## src/rtl/tank_ai_ctrl.sv

```systemverilog
// tank_ai_ctrl: autonomous command generator for one enemy tank.
// Drives one-hot move and shoot requests into a tank instance from a
// random walk (16-bit Galois LFSR) and reacts to its wall and death flags.
// Optional feature macro: TANK_AI_AIM_EN (turns steer toward the player).
//
// Ports:
//   clk_i, reset_ni        clock, asynchronous active-low reset
//   move_tick_i            one-cycle enable per movement step
//   wall_top_i/bottom/right/left_i  collision flags from the tank
//   tank_die_i             tank destroyed (level)
//   bullet_busy_i          this tank's bullet is in flight
//   self_x_i/self_y_i, player_x_i/player_y_i  positions (aim mode only)
//   tank_move_o            0001 down, 0010 up, 0100 right, 1000 left, 0 stop
//   tank_shoot_o           single-cycle fire request
//   state_o                current FSM state (debug)
module tank_ai_ctrl #(
   parameter logic [15:0] LFSR_SEED     = 16'hACE1,
   parameter logic [3:0]  DIR_INIT      = 4'b0010,
   parameter logic [7:0]  MIN_SEG       = 8'd16,
   parameter logic [7:0]  PAUSE_TICKS   = 8'd4,
   parameter logic [7:0]  SPAWN_DELAY   = 8'd60,
   parameter logic [7:0]  FIRE_INTERVAL = 8'd90
) (
   input  logic       clk_i,
   input  logic       reset_ni,
   input  logic       move_tick_i,
   input  logic       wall_top_i,
   input  logic       wall_bottom_i,
   input  logic       wall_right_i,
   input  logic       wall_left_i,
   input  logic       tank_die_i,
   input  logic       bullet_busy_i,
   input  logic [9:0] self_x_i,
   input  logic [9:0] self_y_i,
   input  logic [9:0] player_x_i,
   input  logic [9:0] player_y_i,
   output logic [3:0] tank_move_o,
   output logic       tank_shoot_o,
   output logic [2:0] state_o
);

   localparam int unsigned CNT_W  = 8;
   localparam int unsigned DIR_W  = 4;
   localparam int unsigned ST_W   = 3;
   localparam int unsigned LFSR_W = 16;

   localparam logic [LFSR_W-1:0] LFSR_MASK = 16'hB400;

   localparam logic [ST_W-1:0] ST_SPAWN = 3'd0;
   localparam logic [ST_W-1:0] ST_MOVE  = 3'd1;
   localparam logic [ST_W-1:0] ST_TURN  = 3'd2;
   localparam logic [ST_W-1:0] ST_PAUSE = 3'd3;
   localparam logic [ST_W-1:0] ST_DEAD  = 3'd4;

   localparam logic [DIR_W-1:0] DIR_DOWN  = 4'b0001;
   localparam logic [DIR_W-1:0] DIR_UP    = 4'b0010;
   localparam logic [DIR_W-1:0] DIR_RIGHT = 4'b0100;
   localparam logic [DIR_W-1:0] DIR_LEFT  = 4'b1000;

   logic [ST_W-1:0]   state_q, state_d;
   logic [DIR_W-1:0]  dir_q, dir_d;
   logic [DIR_W-1:0]  move_d;
   logic [DIR_W-1:0]  rand_dir, cand_dir, turn_dir;
   logic [DIR_W-1:0]  walls;
   logic [CNT_W-1:0]  cnt_q, cnt_d;
   logic [CNT_W-1:0]  seg_q, seg_d, seg_len;
   logic [CNT_W-1:0]  fire_q, fire_d, fire_inc;
   logic [CNT_W:0]    cnt_inc;
   logic [LFSR_W-1:0] lfsr_q, lfsr_d;
   logic              shoot_d;
   logic              fire_en;
   logic              dir_blocked, cand_blocked;

   // Clockwise rotation: up -> right -> down -> left -> up.
   function automatic logic [DIR_W-1:0] rotate_cw(input logic [DIR_W-1:0] d);
      logic [DIR_W-1:0] r;
      case (d)
         DIR_UP:    r = DIR_RIGHT;
         DIR_RIGHT: r = DIR_DOWN;
         DIR_DOWN:  r = DIR_LEFT;
         default:   r = DIR_UP;
      endcase
      return r;
   endfunction

   // Wall flags packed in the same bit order as the one-hot direction code.
   assign walls        = {wall_left_i, wall_right_i, wall_top_i, wall_bottom_i};
   assign dir_blocked  = |(dir_q & walls);
   assign cand_blocked = |(cand_dir & walls);

   // Galois step; a non-zero seed never reaches zero.
   assign lfsr_d   = {1'b0, lfsr_q[LFSR_W-1:1]} ^ (lfsr_q[0] ? LFSR_MASK : '0);
   assign seg_len  = MIN_SEG + {3'b000, lfsr_q[4:0]};
   assign rand_dir = DIR_DOWN << lfsr_q[1:0];
   assign cnt_inc  = {1'b0, cnt_q} + 9'd1;

`ifdef TANK_AI_AIM_EN
   logic signed [10:0] dx, dy;
   logic        [10:0] adx, ady;

   // Aim: line up on the player's column first, then on its row.
   always_comb begin
      dx       = $signed({1'b0, self_x_i}) - $signed({1'b0, player_x_i});
      dy       = $signed({1'b0, self_y_i}) - $signed({1'b0, player_y_i});
      adx      = dx[10] ? 11'(-dx) : 11'(dx);
      ady      = dy[10] ? 11'(-dy) : 11'(dy);
      cand_dir = rand_dir;
      if (adx < 11'd16) begin
         cand_dir = (player_y_i > self_y_i) ? DIR_DOWN : DIR_UP;
      end else if (ady < 11'd16) begin
         cand_dir = (player_x_i > self_x_i) ? DIR_RIGHT : DIR_LEFT;
      end
   end
`else
   logic unused_pos;
   assign unused_pos = ^{self_x_i, self_y_i, player_x_i, player_y_i};
   assign cand_dir   = rand_dir;
`endif

   // Only re-picking the blocked current direction forces a rotation.
   assign turn_dir = ((cand_dir == dir_q) && cand_blocked) ? rotate_cw(cand_dir) : cand_dir;

   // State and output registers.
   always_ff @(posedge clk_i or negedge reset_ni) begin
      if (!reset_ni) begin
         state_q      <= ST_SPAWN;
         dir_q        <= DIR_INIT;
         cnt_q        <= '0;
         seg_q        <= '0;
         fire_q       <= '0;
         lfsr_q       <= LFSR_SEED;
         tank_move_o  <= '0;
         tank_shoot_o <= 1'b0;
      end else begin
         state_q      <= state_d;
         dir_q        <= dir_d;
         cnt_q        <= cnt_d;
         seg_q        <= seg_d;
         fire_q       <= fire_d;
         lfsr_q       <= lfsr_d;
         tank_move_o  <= move_d;
         tank_shoot_o <= shoot_d;
      end
   end

   assign state_o = state_q;

   // Next-state, counters and next outputs.
   always_comb begin
      state_d  = state_q;
      dir_d    = dir_q;
      cnt_d    = cnt_q;
      seg_d    = seg_q;
      fire_d   = fire_q;
      fire_inc = fire_q;
      fire_en  = 1'b0;
      shoot_d  = 1'b0;
      move_d   = '0;

      case (state_q)
         ST_SPAWN: begin
            if (move_tick_i) begin
               if (cnt_inc >= {1'b0, SPAWN_DELAY}) begin
                  state_d = ST_MOVE;
                  dir_d   = DIR_INIT;
                  seg_d   = seg_len;
                  cnt_d   = '0;
               end else begin
                  cnt_d = cnt_inc[CNT_W-1:0];
               end
            end
         end
         ST_MOVE: begin
            if (move_tick_i) begin
               fire_en = 1'b1;
               if (dir_blocked) begin
                  state_d = ST_TURN;
               end else if (seg_q <= 8'd1) begin
                  state_d = ST_TURN;
                  seg_d   = '0;
               end else begin
                  seg_d = seg_q - 8'd1;
               end
            end
         end
         ST_TURN: begin
            state_d = ST_PAUSE;
            dir_d   = turn_dir;
            cnt_d   = '0;
         end
         ST_PAUSE: begin
            if (move_tick_i) begin
               fire_en = 1'b1;
               if (cnt_inc >= {1'b0, PAUSE_TICKS}) begin
                  state_d = ST_MOVE;
                  seg_d   = seg_len;
                  cnt_d   = '0;
               end else begin
                  cnt_d = cnt_inc[CNT_W-1:0];
               end
            end
         end
         ST_DEAD: begin
            if (!tank_die_i) begin
               state_d = ST_SPAWN;
               cnt_d   = '0;
            end
         end
         default: begin
            state_d = ST_SPAWN;
            cnt_d   = '0;
         end
      endcase

      // Fire counter saturates; the idle-before-pulse guard keeps pulses separated.
      if (fire_en && (fire_q < FIRE_INTERVAL)) begin
         fire_inc = fire_q + 8'd1;
      end
      if (state_q == ST_DEAD) begin
         fire_d = '0;
      end else if ((fire_inc >= FIRE_INTERVAL) && !bullet_busy_i && !tank_shoot_o) begin
         shoot_d = 1'b1;
         fire_d  = '0;
      end else begin
         fire_d = fire_inc;
      end

      // Death overrides every other transition.
      if (tank_die_i) begin
         state_d = ST_DEAD;
         cnt_d   = '0;
         fire_d  = '0;
         shoot_d = 1'b0;
      end

      move_d = (state_d == ST_MOVE) ? dir_d : '0;
   end

endmodule

```

## config.mk

```make
export PLATFORM = asap7
export DESIGN_NAME = tank_ai_ctrl
export DESIGN_NICKNAME = d
export VERILOG_FILES = /design/src/rtl/tank_ai_ctrl.sv
export SDC_FILE = /design/constraint.sdc
export NUM_CORES = 1
export LEC_CHECK = 0
export BUFFER_PORTS_ARGS = -buffer_cell BUFx2_ASAP7_75t_R
export CORE_MARGIN = 1
export CORE_UTILIZATION = 58
export CORNER = TC
export CTS_BUF_LIST = BUFx2_ASAP7_75t_R BUFx4_ASAP7_75t_R BUFx8_ASAP7_75t_R
export CTS_CLUSTER_SIZE = 28
export DETAILED_ROUTE_END_ITERATION = 7
export PLACE_DENSITY = 0.9
export SKIP_CTS_REPAIR_TIMING = 1
export SLEW_MARGIN = 30
export SYNTH_ARGS = -nofsm -noshare
export SYNTH_HDL_FRONTEND = slang
export SYNTH_SLANG_ARGS = --single-unit
```

## constraint.sdc

```tcl
# times in ps, capacitances in fF
create_clock -name clk_i -period 410 [get_ports clk_i]
set_clock_uncertainty 20 [all_clocks]
set_input_delay 20.5 -clock clk_i [delete_from_list [all_inputs] [get_ports clk_i]]
set_output_delay 20.5 -clock clk_i [all_outputs]
set_load 1 [all_outputs]
```

==> summary.txt, run 1 <==
CTS
  – CTS Buffer Depth: 2
  – H-tree depth: 2
  – Clk root buf: BUFx2
  – Later-pin clock latency in the skew report: between 50 and 60 ps
  – CTS tree: built
  – Sink Count: 50
  – Total CTS buffers: 5
  – Clock-pin slew on the worst setup and hold paths: between 40 and 50 ps

Global routing
  – Global-route wire length before repair: roughly 1.1 mm
  – Vias in the first global route: around 2600
  – Largest net degree at the start of global routing: 36
  – Total GRT Usage: 0.0806
  – Total gr overflow: 0

Synth
  – Netlist cell types: 43
  – Main synth FF type: DFFASRHQNx1
  – Post-Syn Area: roughly 41 sq um
  – Synth Instances: ~280
  – YS warnings: 1
  – Seq/Total Area, Yosys: 0.464
  – Ys async rst share: 1.00
  – Syn_area_per_cell: 0.146 sq um
  – Register bit total from synthesis: 50

Status
  – Status: complete, no violations

Final layout
  – Ant diodes: 0
  – Fillers: about 350
  – Fin nets: between 400 and 500
  – Commonest cells after routing, fill and taps aside: 50 x DFFASRHQNx1, 50 x TIEHIx1, 39 x INVx1
  – Area delta synth->final: 14.3%
  – Share of layout cells above drive strength 1: 0.258

Power and ir drop
  – VDD IR max: about 0.0013 V
  – Comb pwr share: 0.162
  – P_int: around 0.00011 W
  – Leak: approximately 32 nW
  – Pwr/cell area: 3800 nW/um^2
  – Flop pwr share: 0.489
  – Clock share of power: 0.348
  – P_sw: ~0.000066 W
  – Sw Ratio: 0.374
  – Overall power: about 0.00018 W

STA
  – Clock period minus worst slack: approximately 350 ps
  – Max-slew violation count: 0
  – Least-Margin Pin Slew: ~110 ps
  – Setup-failing EPs final: 0
  – Final TNS setup: 0 ps
  – Hold Worst Slack: just over 8 ps
  – Max Clk Rate: 2860 MHz
  – Final hold vios: 0
  – Tcrit/Tclk final: 0.853
  – Worst rel slew slack: 0.649
  – RSZ-0062 raised after global routing: false

Setup path
  – Crit start category: flip-flop
  – Req. time, crit path: 432 ps
  – Setup slack, reg-to-reg: 60 ps
  – Critical path data arrival time: between 300 and 400 ps
  – CP Class: reg2reg
  – Crit-path max FO: 10
  – Worst Setup End Kind: flip-flop

Floorplan
  – Rows: 30
  – Boundary pin count: between 50 and 60
  – Die H: between 10 and 15 microns
  – Die footprint: between 100 and 150 sq um
  – Initial Utilization: 0.606
  – Die W: ~10 microns
  – Core area: 67.4 sq um

Drt
  – Detailed Route Iter0 Violations: between 80 and 90
  – Drt first pass iters: 4
  – Routed len/inst: between 1.5 and 2 microns
  – Drt drc: 0
  – Post-DRT Antenna Nets: 0
  – Vias: between 2000 and 3000
  – Via density: slightly below 7
  – Drt total wl: ~720 microns

Place
  – Port bufs: 16
  – DP HPWL: around 500 microns
  – RD Place Congestion: ~0.56

Min path
  – Min-Delay Path Class: in2reg

Run
  – Total of max-cap violations: 0
-- metal layers --
layer	vias up	track usage	wire [microns]
M1	1075	-	-
M2	1570	0.175	251
M3	199	0.172	380
M4	19	0.0201	72
M5	0	0.0236	18
M6	0	0	0
M7	-	0	0
-- sequential cells by signal, indices dropped and copies added, names as in the netlist --
name,flops
lfsr_q,16
fire_q,8
seg_q,8
cnt_q,6
dir_q,4
tank_move_o,4
state_o,3
tank_shoot_o,1
-- synthesized netlist by cell type (2+ instances only) --
cell type	count	area [sq um]
AND3x1	9	0.787
OA21x2	11	1.12
BUFx3	5	0.437
OR3x1	17	1.49
DFFASRHQNx1	50	19.0
AOI22x1	4	0.583
AO22x1	9	1.18
OAI21x1	4	0.467
AO21x1	18	1.57
INVx1	39	1.71
NOR2x1	18	1.57
AND4x1	6	0.612
AOI21x1	9	1.05
OA31x2	2	0.437
OR2x2	5	0.437
AND2x2	7	0.612
OR4x1	7	0.714
AND3x2	2	0.204
BUFx6f	4	0.583
AO32x1	4	0.467
NAND2x1	14	1.22
OA211x2	6	0.700
XOR2x2	5	0.802
AND5x1	3	0.350
INVx2	3	0.175
-- cell type report --
| class | count | area (sq um) | share of cell area |
|---|---|---|---|
| Tap cell | 60 | 1.75 | 0.0375 |
| Sequential cell | 50 | 19.0 | 0.406 |
| Multi-Input combinational cell | 174 | 18.5 | 0.396 |
| Clock inverter | 2 | 0.175 | 0.00375 |
| Inverter | 44 | 2.07 | 0.0444 |
| Timing Repair Buffer | 36 | 2.68 | 0.0575 |
| Clock buffer | 5 | 0.365 | 0.00781 |
| Tie cell | 50 | 2.19 | 0.0469 |
-- critical path, cell delays in order (launching register included) --
cell         delay, ps
DFFASRHQNx1        104
INVx3               33
AND5x1              52
AO21x1              29
AND3x1              42
AO21x1              26
AO22x1              24
-- final timing paths --
kind | cells past startpoint | end | startpoint
max in group asynchronous | 6 | tank_move_o[0]$_DFF_PN0_ | reset_ni
max | 6 | cnt_q[3]$_DFFE_PN0P_ | state_o[0]$_DFF_PN0_
min in group asynchronous | 6 | state_o[0]$_DFF_PN0_ | reset_ni
max reg2reg | 6 | cnt_q[3]$_DFFE_PN0P_ | state_o[0]$_DFF_PN0_
min reg2reg | 1 | lfsr_q[14]$_DFF_PN0_ | lfsr_q[15]$_DFF_PN1_
min | 5 | state_o[2]$_DFF_PN0_ | tank_die_i
-- power groups by stage --
stage,registers [W],logic [W],clock network [W]
global route,0.0000868,0.0000303,0.0000655
finish,0.0000867,0.0000287,0.0000617
global placement,0.0000900,0.0000255,0
floorplan,0.0000897,0.0000200,0
CTS,0.0000867,0.0000260,0.0000617
detailed placement,0.0000901,0.0000259,0
-- metrics by stage --
stage               area [sq um]  setup WS [ps]   util  std cells
floorplan                   43.0           98.4      -        328
global placement            45.0           75.7  0.667        398
detailed placement          45.0           73.6  0.667        398
CTS                         45.5           63.3  0.675        405
global route                46.7           54.0  0.693        421
finish                      46.7           60.4  0.693        421
-- kinds of logic after synthesis --
logic type,Yosys count,synth area share
other cells,1,0.00107
compound gates,73,0.209
xor+xnor,6,0.0239
flops,50,0.464
buf+inv,54,0.0821
simple gates,94,0.216
fa+ha+maj,1,0.00321
Note: power is estimated with default switching activity, not from simulation.
==> run 2, diff against run 1 <==
HOLD_SLACK_MARGIN = 10.0   (was not set)
==> summary.txt, run 2 (synthesized netlist as in run 1, its figures left out) <==
Final layout
  – Fin nets: 414 (was 410)
  – Largest regs: lfsr_q (16), fire_q (8), seg_q (8) (unchanged)
  – Largest register by flop count: lfsr_q (unchanged)
  – Final Util: 0.697 (was 0.693)
  – Fillers: 352 (was 346)
  – Number of flip-flops in the largest register: 16 (unchanged)
  – Commonest cells after routing, fill and taps aside: 50 x DFFASRHQNx1, 50 x TIEHIx1, 41 x BUFx2 (was 50 x DFFASRHQNx1, 50 x TIEHIx1, 39 x INVx1)
  – Ant diodes: 0 (unchanged)
  – Area delta synth->final: 15.0% (was 14.3%)
  – Fin cells: 425 (was 421)
  – Share of layout cells above drive strength 1: 0.266 (was 0.258)

Status
  – Status: complete, no violations (unchanged)

Setup path
  – Top Family by Delay on Critical Path: flip-flops (unchanged)
  – Crit-path max FO: 10 (unchanged)
  – CP Buf/Inv Count: 1 (unchanged)
  – Critical path cell sequence: INVx3, AND5x1, AO21x1, AND3x1, AO21x1, AO22x1 (unchanged)
  – Cell mode on critical path: AO21x1 (unchanged)
  – CP Class: reg2reg (unchanged)
  – Worst Setup End Kind: flip-flop (unchanged)
  – Req. time, crit path: 432 ps (about the same)
  – Crit start category: flip-flop (unchanged)
  – Max incr delay on CP: 104 ps (about the same)
  – Critical path's slowest cell: DFFASRHQNx1 (unchanged)
  – Critical path data arrival time: 374 ps (was 371 ps)

Power and ir drop
  – Leak: 32.3 nW (was 32.0 nW)
  – VDD IR max: 0.00131 V (was 0.00133 V)
  – Pwr/cell area: 3800 nW/um^2 (about the same)

CTS
  – Clock-pin slew on the worst setup and hold paths: 48 ps (about the same)
  – CTS Buffer Depth: 2 (unchanged)
  – CTS tree: built (unchanged)
  – Later-pin clock latency in the skew report: 60 ps (was 59 ps)
  – Clk root buf: BUFx2 (unchanged)
  – Sink Count: 50 (unchanged)
  – Total CTS buffers: 5 (unchanged)
  – H-tree depth: 2 (unchanged)

STA
  – Max-slew violation count: 0 (unchanged)
  – Tcrit/Tclk final: 0.858 (was 0.853)
  – Worst rel slew slack: 0.595 (was 0.649)
  – Max Clk Rate: 2840 MHz (was 2860 MHz)
  – Setup-failing EPs final: 0 (unchanged)
  – Least-Margin Pin Slew: 130 ps (was 112 ps)
  – Final TNS setup: 0 ps (unchanged)
  – RSZ-0062 raised after global routing: false (unchanged)
  – Final hold vios: 0 (unchanged)
  – Clock period minus worst slack: 352 ps (was 350 ps)

Floorplan
  – Die footprint: 108 sq um (unchanged)
  – Initial Utilization: 0.606 (unchanged)
  – Die H: 10.4 microns (unchanged)
  – Core area: 67.4 sq um (unchanged)
  – Die W: 10.4 microns (unchanged)
  – Boundary pin count: 57 (unchanged)
  – Rows: 30 (unchanged)

Drt
  – Routed len/inst: 1.74 microns (was 1.71 microns)
  – Drt first pass iters: 4 (unchanged)
  – M2 wire length: 267 microns (was 251 microns)
  – M3 WL: 390 microns (was 380 microns)
  – Routed M4 length: 67 microns (was 72 microns)
  – Via density: 6.87 (was 6.80)
  – Drt drc: 0 (unchanged)
  – Post-DRT Antenna Nets: 0 (unchanged)
  – Vias: 2919 (was 2863)
  – Detailed Route Iter0 Violations: 78 (was 83)
  – Drt total wl: 741 microns (was 722 microns)

Place
  – Port bufs: 16 (unchanged)
  – RD Place Congestion: 0.558 (unchanged)
  – DP HPWL: 513 microns (unchanged)
  – Placed Cells: 398 (unchanged)

Global routing
  – Largest net degree at the start of global routing: 36 (unchanged)
  – Total GRT Usage: 0.0806 (unchanged)
  – Global-route wire length before repair: 1.14 mm (unchanged)
  – Vias in the first global route: 2554 (unchanged)
  – Total gr overflow: 0 (unchanged)

Min path
  – Min-Delay Path Class: in2async (was in2reg)

Run
  – Total of max-cap violations: 0 (unchanged)
-- run 2: worst register-to-register path: cells and delay by family, from the launching register on --
kind | cells | stage delay, ps
flip-flops | 1 | 104
AO/OA/AOI/OAI | 3 | 81
AND/OR/NAND/NOR | 2 | 96
buffers and inverters | 1 | 34
-- run 2: area by class of cell --
cell class | count | area, sq um | share of cell area
clock inverters | 2 | 0.175 | 0.00373
inverters | 44 | 2.07 | 0.0441
multi-input cells | 174 | 18.5 | 0.393
flip-flops and latches | 50 | 19.0 | 0.404
repair buffers | 40 | 2.97 | 0.0634
well taps | 60 | 1.75 | 0.0373
tie cells | 50 | 2.19 | 0.0466
clock buffers | 5 | 0.365 | 0.00776
-- run 2: worst paths after layout --
| kind | start | endpoint | slack [ps] | cells after the start |
|---|---|---|---|---|
| worst max-delay path | state_o[0]$_DFF_PN0_ | cnt_q[3]$_DFFE_PN0P_ | 58 | 6 |
| worst min-delay path | reset_ni | state_o[0]$_DFF_PN0_ | 15 | 6 |
| worst max register to register | state_o[0]$_DFF_PN0_ | cnt_q[3]$_DFFE_PN0P_ | 58 | 6 |
| worst min register to register | lfsr_q[15]$_DFF_PN1_ | lfsr_q[14]$_DFF_PN0_ | 19 | 1 |
| max in group asynchronous | reset_ni | dir_q[1]$_DFF_PN1_ | 261 | 6 |
| min in group clk_i | wall_right_i | dir_q[1]$_DFF_PN1_ | 16 | 5 |
-- run 2: through the flow --
step,hold slack (ps),total power [W],area (sq um),setup WS [ps]
finish,14.9,0.000178,46.9,58.2
global route,14.0,0.000183,46.9,52.9
CTS,-62.4,0.000174,45.5,63.3
detailed placement,10.9,0.000116,45.0,73.6
global placement,10.3,0.000115,45.0,75.7
floorplan,-26.2,0.000110,43.0,98.4
-- run 2: layer usage --
metal,vias up,GRT usage,share of wire
M7,-,0,0
M6,0,0,0
M5,0,0.0236,0.020
M4,16,0.0201,0.090
M3,177,0.172,0.53
M2,1643,0.175,0.36
M1,1083,-,-
-- run 2: where the power goes --
part / internal [W] / switching (W)
sequential: 0.0000847 / 0.00000195
combinational: 0.0000113 / 0.0000183
clock: 0.0000152 / 0.0000468
total: 0.000111 / 0.0000671
